## config.mk

```make
export PLATFORM = asap7
export DESIGN_NAME = uart_apb_ctrl
export DESIGN_NICKNAME = d
export VERILOG_FILES = /design/src/rtl/uart_apb_ctrl.sv
export SDC_FILE = /design/constraint.sdc
export NUM_CORES = 1
export LEC_CHECK = 0
export ABC_AREA = 1
export BUFFER_PORTS_ARGS = -buffer_cell BUFx2_ASAP7_75t_R
export CAP_MARGIN = 5
export CORE_ASPECT_RATIO = 1.4
export CORE_MARGIN = 1
export CORE_UTILIZATION = 45
export CORNER = WC
export CTS_CLUSTER_DIAMETER = 50
export CTS_CLUSTER_SIZE = 12
export DETAILED_ROUTE_END_ITERATION = 6
export PLACE_DENSITY = 0.62
export SYNTH_ARGS = -nofsm -noshare
export SYNTH_HDL_FRONTEND = slang
export SYNTH_SLANG_ARGS = --single-unit
```

## constraint.sdc

```tcl
# times in ps, capacitances in fF
create_clock -name clk -period 1130 [get_ports clk]
set_input_delay 113 -clock clk [delete_from_list [all_inputs] [get_ports clk]]
set_output_delay 113 -clock clk [all_outputs]
set_load 5 [all_outputs]
```

## src/rtl/uart_apb_ctrl.sv

```systemverilog
// rtl/uart_apb_ctrl.sv - APB-slave UART with TX/RX FIFOs, programmable divisor, parity and IRQ
// Optional internal loopback (CTRL[7]) is built only when UART_LOOPBACK_EN is defined.

module uart_apb_fifo #(
  parameter int W     = 8,
  parameter int DEPTH = 8
) (
  input  logic                     clk,
  input  logic                     rst,
  input  logic                     push,
  input  logic [W-1:0]             wdata,
  input  logic                     pop,
  output logic [W-1:0]             rdata,
  output logic                     full,
  output logic                     empty,
  output logic [$clog2(DEPTH):0]   count
);
  localparam int AW = $clog2(DEPTH);

  logic [W-1:0] mem [DEPTH];
  logic [AW:0]  wptr, rptr;
  logic         push_ok, pop_ok;

  assign empty   = (wptr == rptr);
  assign full    = (wptr[AW] != rptr[AW]) && (wptr[AW-1:0] == rptr[AW-1:0]);
  assign count   = wptr - rptr;
  assign rdata   = mem[rptr[AW-1:0]];
  assign push_ok = push && !full;
  assign pop_ok  = pop && !empty;

  always_ff @(posedge clk) begin
    if (push_ok) mem[wptr[AW-1:0]] <= wdata;
  end

  always_ff @(posedge clk or posedge rst) begin
    if (rst) begin
      wptr <= '0;
      rptr <= '0;
    end else begin
      if (push_ok) wptr <= wptr + 1'b1;
      if (pop_ok)  rptr <= rptr + 1'b1;
    end
  end
endmodule

module uart_apb_ctrl #(
  parameter int DATA_BITS  = 8,
  parameter int FIFO_DEPTH = 8,
  parameter int DIV_W      = 16,
  parameter int RST_DIV    = 433
) (
  input  logic        clk,
  input  logic        rst,
  input  logic        PSEL,
  input  logic        PENABLE,
  input  logic        PWRITE,
  input  logic [3:0]  PADDR,
  input  logic [31:0] PWDATA,
  output logic [31:0] PRDATA,
  output logic        PREADY,
  output logic        PSLVERR,
  input  logic        RX_IN,
  output logic        TX_OUT,
  output logic        IRQ
);
  localparam int CW = $clog2(FIFO_DEPTH) + 1;
  localparam logic [3:0] LAST_BIT = 4'(DATA_BITS - 1);
`ifdef UART_LOOPBACK_EN
  localparam logic [7:0] CTRL_MASK = 8'hFF;
`else
  localparam logic [7:0] CTRL_MASK = 8'h7F;
`endif

  typedef enum logic [2:0] {S_IDLE, S_START, S_DATA, S_PARITY, S_STOP} state_t;

  logic [7:0]       ctrl;
  logic [DIV_W-1:0] div;
  logic             ovr, par_err, frm_err;
  logic             setup, access, wr_acc;
  logic [1:0]       reg_sel;
  logic [2:0]       w1c;
  logic [31:0]      status, rd_mux;
  logic             unused_apb;

  logic                 tx_push, tx_pop, tx_full, tx_empty;
  logic [DATA_BITS-1:0] tx_head;
  logic [CW-1:0]        tx_count;
  logic                 rx_push, rx_pop, rx_full, rx_empty;
  logic [DATA_BITS-1:0] rx_head;
  logic [CW-1:0]        rx_count;

  state_t               tx_state, tx_state_n, rx_state, rx_state_n;
  logic [DIV_W-1:0]     tx_cnt, rx_cnt;
  logic [3:0]           tx_bit, rx_bit;
  logic [DATA_BITS-1:0] tx_sh, rx_sh;
  logic                 tx_par, tx_busy, tx_tick;
  logic                 rx_src, rx_s1, rx_s2, rx_prev, rx_pbit, rx_tick;

  assign setup      = PSEL && !PENABLE;
  assign access     = PSEL && PENABLE;
  assign wr_acc     = access && PWRITE;
  assign reg_sel    = PADDR[3:2];
  assign PREADY     = 1'b1;
  assign unused_apb = ^{PADDR[1:0], PWDATA};
  assign w1c        = (wr_acc && reg_sel == 2'd1) ? PWDATA[7:5] : 3'b000;

  // PSLVERR was decided at setup; since only this port pushes TX and pops RX, that decision still holds.
  assign tx_push = wr_acc && reg_sel == 2'd0 && !PSLVERR;
  assign rx_pop  = access && !PWRITE && reg_sel == 2'd0 && !PSLVERR;

  uart_apb_fifo #(.W(DATA_BITS), .DEPTH(FIFO_DEPTH)) u_tx_fifo (
    .clk(clk), .rst(rst), .push(tx_push), .wdata(PWDATA[DATA_BITS-1:0]), .pop(tx_pop),
    .rdata(tx_head), .full(tx_full), .empty(tx_empty), .count(tx_count)
  );

  uart_apb_fifo #(.W(DATA_BITS), .DEPTH(FIFO_DEPTH)) u_rx_fifo (
    .clk(clk), .rst(rst), .push(rx_push), .wdata(rx_sh), .pop(rx_pop),
    .rdata(rx_head), .full(rx_full), .empty(rx_empty), .count(rx_count)
  );

  always_comb begin
    status       = '0;
    status[0]    = tx_full;
    status[1]    = tx_empty;
    status[2]    = rx_full;
    status[3]    = rx_empty;
    status[4]    = tx_busy;
    status[5]    = ovr;
    status[6]    = par_err;
    status[7]    = frm_err;
    status[15:8] = 8'(rx_count);
    case (reg_sel)
      2'd0:    rd_mux = rx_empty ? 32'd0 : 32'(rx_head);
      2'd1:    rd_mux = status;
      2'd2:    rd_mux = 32'(ctrl);
      default: rd_mux = 32'(div);
    endcase
  end

  always_ff @(posedge clk or posedge rst) begin
    if (rst) begin
      PRDATA  <= '0;
      PSLVERR <= 1'b0;
      ctrl    <= '0;
      div     <= DIV_W'(RST_DIV);
      ovr     <= 1'b0;
      par_err <= 1'b0;
      frm_err <= 1'b0;
      IRQ     <= 1'b0;
    end else begin
      if (setup) begin
        PRDATA  <= PWRITE ? 32'd0 : rd_mux;
        PSLVERR <= (reg_sel == 2'd0) && (PWRITE ? tx_full : rx_empty);
      end else if (!access) begin
        PSLVERR <= 1'b0;
      end
      if (wr_acc && reg_sel == 2'd2) ctrl <= PWDATA[7:0] & CTRL_MASK;
      if (wr_acc && reg_sel == 2'd3) div  <= PWDATA[DIV_W-1:0];
      // A same-cycle set event beats the W1C clear.
      ovr     <= (ovr     && !w1c[0]) || (rx_push && rx_full);
      par_err <= (par_err && !w1c[1]) || (rx_push && ctrl[2] && (rx_pbit != (^rx_sh ^ ctrl[3])));
      frm_err <= (frm_err && !w1c[2]) || (rx_push && !rx_s2);
      IRQ     <= (ctrl[4] && !rx_empty) || (ctrl[5] && tx_empty && !tx_busy)
              || (ctrl[6] && (ovr || par_err || frm_err));
    end
  end

  assign tx_busy = (tx_state != S_IDLE);
  assign tx_tick = (tx_cnt == '0);

  always_comb begin
    tx_state_n = tx_state;
    tx_pop     = 1'b0;
    case (tx_state)
      S_IDLE:   if (ctrl[0] && !tx_empty) begin tx_state_n = S_START; tx_pop = 1'b1; end
      S_START:  if (tx_tick) tx_state_n = S_DATA;
      S_DATA:   if (tx_tick && tx_bit == LAST_BIT) tx_state_n = ctrl[2] ? S_PARITY : S_STOP;
      S_PARITY: if (tx_tick) tx_state_n = S_STOP;
      S_STOP:   if (tx_tick) begin
                  if (ctrl[0] && !tx_empty) begin tx_state_n = S_START; tx_pop = 1'b1; end
                  else tx_state_n = S_IDLE;
                end
      default:  tx_state_n = S_IDLE;
    endcase
    case (tx_state)
      S_START:  TX_OUT = 1'b0;
      S_DATA:   TX_OUT = tx_sh[0];
      S_PARITY: TX_OUT = tx_par;
      default:  TX_OUT = 1'b1;
    endcase
  end

  // Bit timers count down from a value loaded at each bit boundary, so DIV writes apply from the next bit.
  always_ff @(posedge clk or posedge rst) begin
    if (rst) begin
      tx_state <= S_IDLE;
      tx_cnt   <= DIV_W'(RST_DIV);
      tx_bit   <= '0;
      tx_sh    <= '0;
      tx_par   <= 1'b0;
    end else begin
      tx_state <= tx_state_n;
      tx_cnt   <= (tx_state == S_IDLE || tx_tick) ? div : tx_cnt - 1'b1;
      if (tx_pop) begin
        tx_sh  <= tx_head;
        tx_bit <= '0;
        tx_par <= ^tx_head ^ ctrl[3];
      end else if (tx_state == S_DATA && tx_tick) begin
        tx_sh  <= tx_sh >> 1;
        tx_bit <= tx_bit + 1'b1;
      end
    end
  end

`ifdef UART_LOOPBACK_EN
  assign rx_src = ctrl[7] ? TX_OUT : RX_IN;
`else
  assign rx_src = RX_IN;
`endif
  assign rx_tick = (rx_cnt == '0);

  always_comb begin
    rx_state_n = rx_state;
    rx_push    = 1'b0;
    case (rx_state)
      S_IDLE:   if (ctrl[1] && rx_prev && !rx_s2) rx_state_n = S_START;
      S_START:  if (rx_tick) rx_state_n = rx_s2 ? S_IDLE : S_DATA;
      S_DATA:   if (rx_tick && rx_bit == LAST_BIT) rx_state_n = ctrl[2] ? S_PARITY : S_STOP;
      S_PARITY: if (rx_tick) rx_state_n = S_STOP;
      S_STOP:   if (rx_tick) begin rx_state_n = S_IDLE; rx_push = 1'b1; end
      default:  rx_state_n = S_IDLE;
    endcase
  end

  // While idle the timer is preloaded with DIV/2 so START ends at mid start-bit.
  always_ff @(posedge clk or posedge rst) begin
    if (rst) begin
      rx_s1    <= 1'b1;
      rx_s2    <= 1'b1;
      rx_prev  <= 1'b1;
      rx_state <= S_IDLE;
      rx_cnt   <= '0;
      rx_bit   <= '0;
      rx_sh    <= '0;
      rx_pbit  <= 1'b0;
    end else begin
      rx_s1    <= rx_src;
      rx_s2    <= rx_s1;
      rx_prev  <= rx_s2;
      rx_state <= rx_state_n;
      if (rx_state == S_IDLE) rx_cnt <= div >> 1;
      else                    rx_cnt <= rx_tick ? div : rx_cnt - 1'b1;
      if (rx_state == S_START) rx_bit <= '0;
      if (rx_state == S_DATA && rx_tick) begin
        rx_sh  <= {rx_s2, rx_sh[DATA_BITS-1:1]};
        rx_bit <= rx_bit + 1'b1;
      end
      if (rx_state == S_PARITY && rx_tick) rx_pbit <= rx_s2;
    end
  end
endmodule

```

==> results of run 1 <==
-- cells by family after synthesis --
kind of cell | count (synthesis)
compound gates | 493
xor+xnor | 54
fa+ha+maj | 1
buf+inv | 305
flops | 255
other cells | 2
simple gates | 376
-- metrics by stage --
stage	hold WS [ps]	util	power, mW	instances
global route	2.21	0.492	0.931	1801
floorplan	67.2	-	0.654	1628
detailed placement	68.0	0.470	0.696	1757
CTS	4.70	0.492	0.901	1801
global placement	67.6	0.470	0.693	1757
finish	10.2	0.492	0.897	1801
-- report_power, final --
| part | internal [mW] | switching [mW] | leakage [nW] |
|---|---|---|---|
| sequential | 0.261 | 0.0408 | 679 |
| clock | 0.123 | 0.0822 | 185 |
| combinational | 0.182 | 0.206 | 1360 |
| total | 0.566 | 0.329 | 2220 |
-- metal layers --
| layer | vias to the layer above | global-route usage | routed length (um) | share of wire |
|---|---|---|---|---|
| M5 | 0 | 0.0147 | 71 | 0.018 |
| M3 | 496 | 0.198 | 2080 | 0.51 |
| M2 | 7386 | 0.216 | 1620 | 0.40 |
| M6 | 0 | 0 | 0 | 0 |
| M4 | 64 | 0.0177 | 286 | 0.071 |
| M1 | 4919 | - | - | - |
| M7 | - | 0 | 0 | 0 |
-- timing repair --
| item | 4_1_cts | 5_1_grt |
|---|---|---|
| endpoints found under the setup margin | 0 | 0 |
| hold endpoints to repair | 1 | 0 |
| hold buffers | 2 | 0 |
-- cells in the final DEF (no fill, tap or decap), types with 30 or more instances in the layout --
cell and n:
XOR2x2 35, AND3x1 58, BUFx2 71, INVx1 190, NAND2x1 75, OA21x2 50
DFFHQNx1 128, TIEHIx1 128, AOI21x1 30, AO21x1 224, DFFASRHQNx1 127, OAI21x1 128
NOR2x1 174
-- state kept, by name (all words and copies together), names as in the netlist, 4 cells and up --
register        count
u_rx_fifo.mem      64
u_tx_fifo.mem      64
PRDATA             16
div                16
rx_cnt             16
tx_cnt             16
rx_sh               8
tx_sh               8
ctrl                7
rx_bit              4
tx_bit              4
u_rx_fifo.rptr      4
u_rx_fifo.wptr      4
u_tx_fifo.rptr      4
u_tx_fifo.wptr      4
-- worst min-delay path by stage --
stage | startpoint | endpoint | slack [ps] | depth (start not counted)
CTS | PWDATA[15] | div[15]$_DFFE_PP0P_ | 5 | 2
finish | PWDATA[12] | div[12]$_DFFE_PP0P_ | 10 | 2
detailed placement | rx_s1$_DFF_PP1_ | rx_s2$_DFF_PP1_ | 68 | 1
global route | PWDATA[15] | div[15]$_DFFE_PP0P_ | 2 | 2
global placement | rx_s1$_DFF_PP1_ | rx_s2$_DFF_PP1_ | 68 | 1
floorplan | rx_s1$_DFF_PP1_ | rx_s2$_DFF_PP1_ | 67 | 1
-- layout make-up --
type                       instances  area share
clock buffer                      40      0.0407
clock inverter                     2     0.00232
inverter                         196      0.0409
multi-input combinational        924       0.441
sequential                       255       0.400
tap                              182      0.0249
tie                              144      0.0295
timing repair buffer              58      0.0204
-- worst max-delay path, stage by stage, from the launching register on --
cell and delay, ps:
DFFASRHQNx1 174, XOR2x2 82, OR3x1 36, NOR2x1 39, OR3x1 67, NOR2x1 110
INVx2 51, NAND2x1 107, NOR2x1 40, AO21x2 45
==> flow_summary.ini, run 1 <==
[status]
outcome = completed

[place]
port_buffers = 42
hpwl_mm = 2.78
place.gp.congestion = 0.564
dp_slack_ps = 369
dpl_cell_area_um2 = 204

[power]
powerDensity_nw_per_um2 = 4200
worst_ir_drop_vdd_uv = 1330
leakage_nw = 2220

[finish]
area_delta_synth_final_pct = 8.13
nets = 1647
multi_input_area_um2 = 94.1
final_area_um2 = 213
regArea_um2 = 85.5
drive_gt1_frac = 0.159
fillers = 2265
diodes = 0

[synth]
synth_commonest_cells = AO21x1, INVx1, NOR2x1, DFFHQNx1, OAI21x1
ys_seq_area_frac = 0.433
yosysMostFrequentCell = AO21x1
synth.area.top_cells = DFFASRHQNx1, DFFHQNx1, AO21x1
synth-seq-cells = 255
syn-mean-instance-area_um2 = 0.133
synth_top_area_frac = 0.244
synth_top_cell_by_area = DFFASRHQNx1
syn_area_um2 = 197
synthAdderAreaFrac = 0.00103
synth.distinct_cells = 46
async_reset_ff_frac = 0.498
synth_compound_area_frac = 0.261
synth_simple_gate_area_frac = 0.171
synthXorXnorAreaFrac = 0.0440
synth_flop_cell = DFFHQNx1
synth_comb_area_leader = compound AO/OA/AOI/OAI gates
yosys_warnings = 1
netlist_instances = 1486

[sta]
finalHoldViolCount = 0
fin_crit_sh = 0.679
relSlewSlack = 0.202
worst_slack_ps = 362
tns_ps = 0
fin_worst_skew_ps = 16.0
slew_viol_final = 0
setup_viol_count_final = 0
rsz0062_at_grt = no
worst_pin_slew_ps = 255
timing.fmax_ghz = 1.30
min_period_ps = 768

[die]
num_io_pins = 78
core_area_um2 = 434
die_x_um = 19.7
row_count = 91
die_height_um = 26.8
dieArea_um2 = 528
start_util = 0.455

[hold_path]
hp-class = input pin to flip-flop

[clock_network]
clk_pin_slew_ps = 19
cts_resized = 0
cts_setup_buffers = 0
cts_buffer_depth = 3
cts_tree = done
htreeDepth = 1
cts_num_sinks = 255
clk_latency_ps = 137
cts_buffers = 25
cts_root_buf = BUFx8

[detailed_routing]
ant_nets = 0
via_per_inst = 7.14
drt-pass1-iter-count = 4
detail_route.wl_per_cell_um = 2.25
vias = 12900
drt_iter0_drc = 333
wl_mm = 4.05
drc = 0

[grt]
grt_pass1_vias = 11500
grt_pass1_wl_mm = 6.16
grt_max_degree = 72
grt_usage = 0.0920
grt_overflow = 0

[setup_path]
r2r_cells = 9
cp_max_fo = 14
endpoint = tx_sh[5]$_DFFE_PP0P_
regToRegEndpoint = tx_sh[5]$_DFFE_PP0P_
r2r_setup_slack_ps = 362
start_kind = flip-flop
cp.arrival_ps = 888
end_kind = flip-flop
crit_start = u_tx_fifo.rptr[2]$_DFFE_PP0P_
crit_required_ps = 1251
r2r-start = u_tx_fifo.rptr[2]$_DFFE_PP0P_
path_class = flip-flop to flip-flop

[run]
maxCapViolations = 0
(Power assumes the default switching activity.)
==> run 2: changes to the inputs <==
- PLACE_DENSITY: 0.62 -> 0.64
- clock period: 1130 -> 650 ps (I/O delays scaled with it)
==> flow_summary.ini, run 2 (synthesis gave the netlist of run 1 again) <==
[sta]
finalHoldViolCount = 0
min_period_ps = 600
worst_slack_ps = 49.7
fin_worst_skew_ps = 14.8
worst_pin_slew_ps = 238
rsz0062_at_grt = no
relSlewSlack = 0.257
setup_viol_count_final = 0
timing.fmax_ghz = 1.67
fin_crit_sh = 0.924
tns_ps = 0
slew_viol_final = 0

[place]
dp_slack_ps = 62.1
hpwl_mm = 2.85
port_buffers = 42
place.gp.congestion = 0.563
dp.cells = 1785

[clock_network]
cts_buffer_depth = 3
clk_pin_slew_ps = 19
htreeDepth = 1
cts_root_buf = BUFx8
cts_tree = done
cts_buffers = 25
cts_num_sinks = 255
clk_latency_ps = 133

[die]
dieArea_um2 = 528
start_util = 0.455
num_io_pins = 78
row_count = 91
core_area_um2 = 434
die_x_um = 19.7
die_height_um = 26.8

[grt]
grt_busiest_layer = M2
use_m4 = 0.0176
use_m2 = 0.211
grt_overflow = 0
grt_usage = 0.0930
grt_pass1_vias = 11800
grtUsagem3 = 0.206
grt_max_degree = 73
grt_pass1_wl_mm = 6.30

[hold_path]
hp-class = input pin to asynchronous set/reset pin

[finish]
final_cells = 1856
nets = 1701
layout_commonest_cell = AO21x1
area_delta_synth_final_pct = 10.2
final_cell_mix = AO21x1, INVx1, NOR2x1
drive_gt1_frac = 0.186
diodes = 0

[setup_path]
r2r-start = rx_cnt[0]$_DFF_PP0_
crit_buf_inv = 1
end_kind = flip-flop
crit_required_ps = 747
start_kind = flip-flop
crit_chain = AND3x4, NAND2x2, OR4x1, NOR2x2, AND3x1, INVx5, OR3x1, OAI21x1
cp.arrival_ps = 697
regToRegEndpoint = u_rx_fifo.mem[5][3]$_DFFE_PP_
r2r_cells = 8
r2r_setup_slack_ps = 50
critPathTopFamily = simple AND/OR/NAND/NOR gates
max_stage_delay_ps = 109
cp_max_fo = 13
path_class = flip-flop to flip-flop
critPathSlowestCell = DFFASRHQNx1

[power]
leakage_nw = 2290
worst_ir_drop_vdd_uv = 3320
powerDensity_nw_per_um2 = 7190

[detailed_routing]
vias = 13000
ant_nets = 0
detail_route.wl_per_cell_um = 2.18
via_per_inst = 7.03
drt_iter0_drc = 256
wl_mm = 4.05
drt-pass1-iter-count = 4
drc = 0

[run]
maxCapViolations = 0

[status]
outcome = completed
run 2: repair_timing:
item	4_1_cts	5_1_grt
resized for setup	0	0
endpoints found under the hold margin	131	0
hold buffers	28	0
setup buffers	0	0
run 2: per-stage QoR:
| step | total power, mW | area [um2] | util | hold WS (ps) |
|---|---|---|---|---|
| 2_1_floorplan | 1.13 | 204 | - | 46.1 |
| 3_3_place_gp | 1.21 | 206 | 0.475 | 68.4 |
| 3_5_place_dp | 1.21 | 206 | 0.475 | 68.7 |
| 4_1_cts | 1.57 | 217 | 0.501 | 5.80 |
| 5_1_grt | 1.62 | 217 | 0.501 | 5.83 |
| 6_report | 1.56 | 217 | 0.501 | 11.3 |
run 2: where the power goes:
| group | internal, mW | switching, mW |
|---|---|---|
| registers | 0.454 | 0.0663 |
| logic | 0.322 | 0.364 |
| clock network | 0.214 | 0.140 |
| total | 0.990 | 0.571 |
run 2: worst max path at each step:
stage | from | to | slack, ps | cells past startpoint
floorplan | u_tx_fifo.rptr[0]$_DFFE_PP0P_ | tx_par$_DFFE_PP0P_ | 110 | 12
global placement | rx_cnt[0]$_DFF_PP0_ | u_rx_fifo.wptr[3]$_DFFE_PP0P_ | 67 | 8
detailed placement | rx_cnt[0]$_DFF_PP0_ | u_rx_fifo.mem[7][3]$_DFFE_PP_ | 62 | 9
CTS | rx_cnt[0]$_DFF_PP0_ | u_rx_fifo.mem[5][3]$_DFFE_PP_ | 54 | 8
global route | rx_cnt[0]$_DFF_PP0_ | u_rx_fifo.mem[7][3]$_DFFE_PP_ | 30 | 9
finish | rx_cnt[0]$_DFF_PP0_ | u_rx_fifo.mem[5][3]$_DFFE_PP_ | 50 | 8
run 2: final cells by class:
| class | count | area [um2] |
|---|---|---|
| timing repair buffer | 112 | 8.31 |
| fill | 2315 | 216 |
| multi-input combinational | 924 | 94.1 |
| tie | 144 | 6.30 |
| clock buffer | 42 | 8.82 |
| clock inverter | 1 | 0.350 |
| sequential | 255 | 85.5 |
| inverter | 196 | 8.75 |
| tap | 182 | 5.31 |
run 2: worst register-to-register path, delay by kind of cell (launching register included):
kind                   cells  stage delay [ps]
and+or+nand+nor            6              371
DFF                        1              109
buffers and inverters      1               50
AOI/OAI and AO/OA          1               35
run 2: per-layer routing:
layer / wire, um / part of all wire / vias up
M3: 2150 / 0.53 / 575
M7: 0 / 0 / -
M4: 332 / 0.082 / 54
M2: 1510 / 0.37 / 7383
M5: 61 / 0.015 / 0
M1: - / - / 5028
M6: 0 / 0 / 0
==> run 3: changes to the inputs <==
- GPL_TIMING_DRIVEN: default -> 0
==> flow_summary.ini, run 3 (synthesis gave the netlist of run 1 again) <==
[die]
die_x_um = 19.7
core_area_um2 = 434
start_util = 0.455
dieArea_um2 = 528
die_height_um = 26.8
num_io_pins = 78
row_count = 91

[grt]
grt_pass1_vias = 12200
grt_pass1_wl_mm = 6.57
grt_max_degree = 50
grt_overflow = 0
grt_usage = 0.0980

[setup_path]
crit_required_ps = 740
regToRegEndpoint = u_rx_fifo.wptr[2]$_DFFE_PP0P_
r2r-start = u_rx_fifo.rptr[1]$_DFFE_PP0P_
critPathSlowestCell = DFFASRHQNx1
r2r_cells = 11
crit_chain = BUFx2, XOR2x2, NOR2x1, AND3x1, INVx1, AND3x1, BUFx6f, NAND2x2, BUFx3, OAI21x1, OAI21x1
path_class = flip-flop to flip-flop
end_kind = flip-flop
cp.arrival_ps = 706
max_stage_delay_ps = 115
cp_max_fo = 10
r2r_setup_slack_ps = 34
start_kind = flip-flop

[detailed_routing]
drt_iter0_drc = 249
drt-pass1-iter-count = 3
vias = 13300
via_per_inst = 6.92
wl_mm = 4.27
detail_route.wl_per_cell_um = 2.23
drc = 0
ant_nets = 0

[finish]
area_delta_synth_final_pct = 13.2
nets = 1763
final_cells = 1916
diodes = 0
drive_gt1_frac = 0.214
final_cell_mix = AO21x1, INVx1, NOR2x1
layout_commonest_cell = AO21x1

[sta]
fin_worst_skew_ps = 16.9
rsz0062_at_grt = no
setup_viol_count_final = 0
slew_viol_final = 0
relSlewSlack = 0.329
finalHoldViolCount = 0
fin_crit_sh = 0.948
timing.fmax_ghz = 1.62
hold_slack_ps = 11.3
min_period_ps = 616
worst_pin_slew_ps = 215
tns_ps = 0

[place]
port_buffers = 33
hpwl_mm = 3.18
place.gp.congestion = 0.572
dp.cells = 1845

[clock_network]
cts_num_sinks = 255
htreeDepth = 1
clk_latency_ps = 138
clk_pin_slew_ps = 19
cts_tree = done
cts_buffer_depth = 3
cts_buffers = 25
cts_resized = 0
cts_root_buf = BUFx8

[power]
worst_ir_drop_vdd_uv = 2890
powerDensity_nw_per_um2 = 7090
power_mw = 1.58
leakage_nw = 2460

[hold_path]
hp-class = input pin to asynchronous set/reset pin

[run]
maxCapViolations = 0

[status]
outcome = completed
[run 3: cell types whose count changed in the layout (fill, tap and decap cells not counted), sizes merged]
cell,delta
BUF,+59
INV,+1
[run 3: worst max path at each step]
stage	from	slack, ps	endpoint	cells after the start
3_5_place_dp	u_tx_fifo.rptr[0]$_DFFE_PP0P_	43	tx_par$_DFFE_PP0P_	12
6_report	u_rx_fifo.rptr[1]$_DFFE_PP0P_	34	u_rx_fifo.wptr[2]$_DFFE_PP0P_	11
4_1_cts	u_tx_fifo.rptr[0]$_DFFE_PP0P_	29	tx_par$_DFFE_PP0P_	12
3_3_place_gp	rst	18	rx_s1$_DFF_PP1_	2
2_1_floorplan	u_tx_fifo.rptr[0]$_DFFE_PP0P_	110	tx_par$_DFFE_PP0P_	12
5_1_grt	u_tx_fifo.rptr[0]$_DFFE_PP0P_	10	tx_par$_DFFE_PP0P_	13
[run 3: area by class of cell]
cell class / count / area (um2)
Timing Repair Buffer: 65 / 5.35
Sequential cell: 255 / 85.5
Clock buffer: 39 / 8.60
Inverter: 196 / 8.75
Buffer: 109 / 9.04
Fill cell: 2344 / 210
Tie cell: 144 / 6.30
Tap cell: 182 / 5.31
Clock inverter: 2 / 0.496
Multi-Input combinational cell: 924 / 94.1
[run 3: power breakdown]
group | total [mW] | internal (mW) | switching (mW)
sequential | 0.520 | 0.454 | 0.0656
clock | 0.356 | 0.213 | 0.143
combinational | 0.709 | 0.329 | 0.378
[run 3: metrics by stage]
step            util  area (um2)  setup WS (ps)
2_1_floorplan      -         204            110
4_1_cts        0.515         223           28.9
3_3_place_gp   0.487         211           17.9
5_1_grt        0.515         223           10.1
3_5_place_dp   0.489         212           42.9
6_report       0.515         223           33.9
[run 3: per-layer routing]
layer | part of all wire | vias to the layer above | wire (um) | global-route usage
M1 | - | 5151 | - | -
M7 | 0 | - | 0 | 0
M3 | 0.54 | 550 | 2300 | 0.222
M6 | 0 | 0 | 0 | 0
M4 | 0.076 | 61 | 326 | 0.0203
M2 | 0.37 | 7495 | 1560 | 0.214
M5 | 0.018 | 0 | 77 | 0.0159
[run 3: what timing repair did]
item / in CTS / in global routing
endpoints found under the setup margin: 0 / 0
hold endpoints to repair: 122 / 1
setup buffers: 0 / 0
hold buffers: 29 / 1
[run 3: critical path, delay by kind of cell, from the launching register on]
| kind | cells | cell delay [ps] |
|---|---|---|
| flops | 1 | 115 |
| xor+xnor | 1 | 57 |
| simple gates | 4 | 155 |
| compound gates | 2 | 42 |
| buf+inv | 4 | 193 |
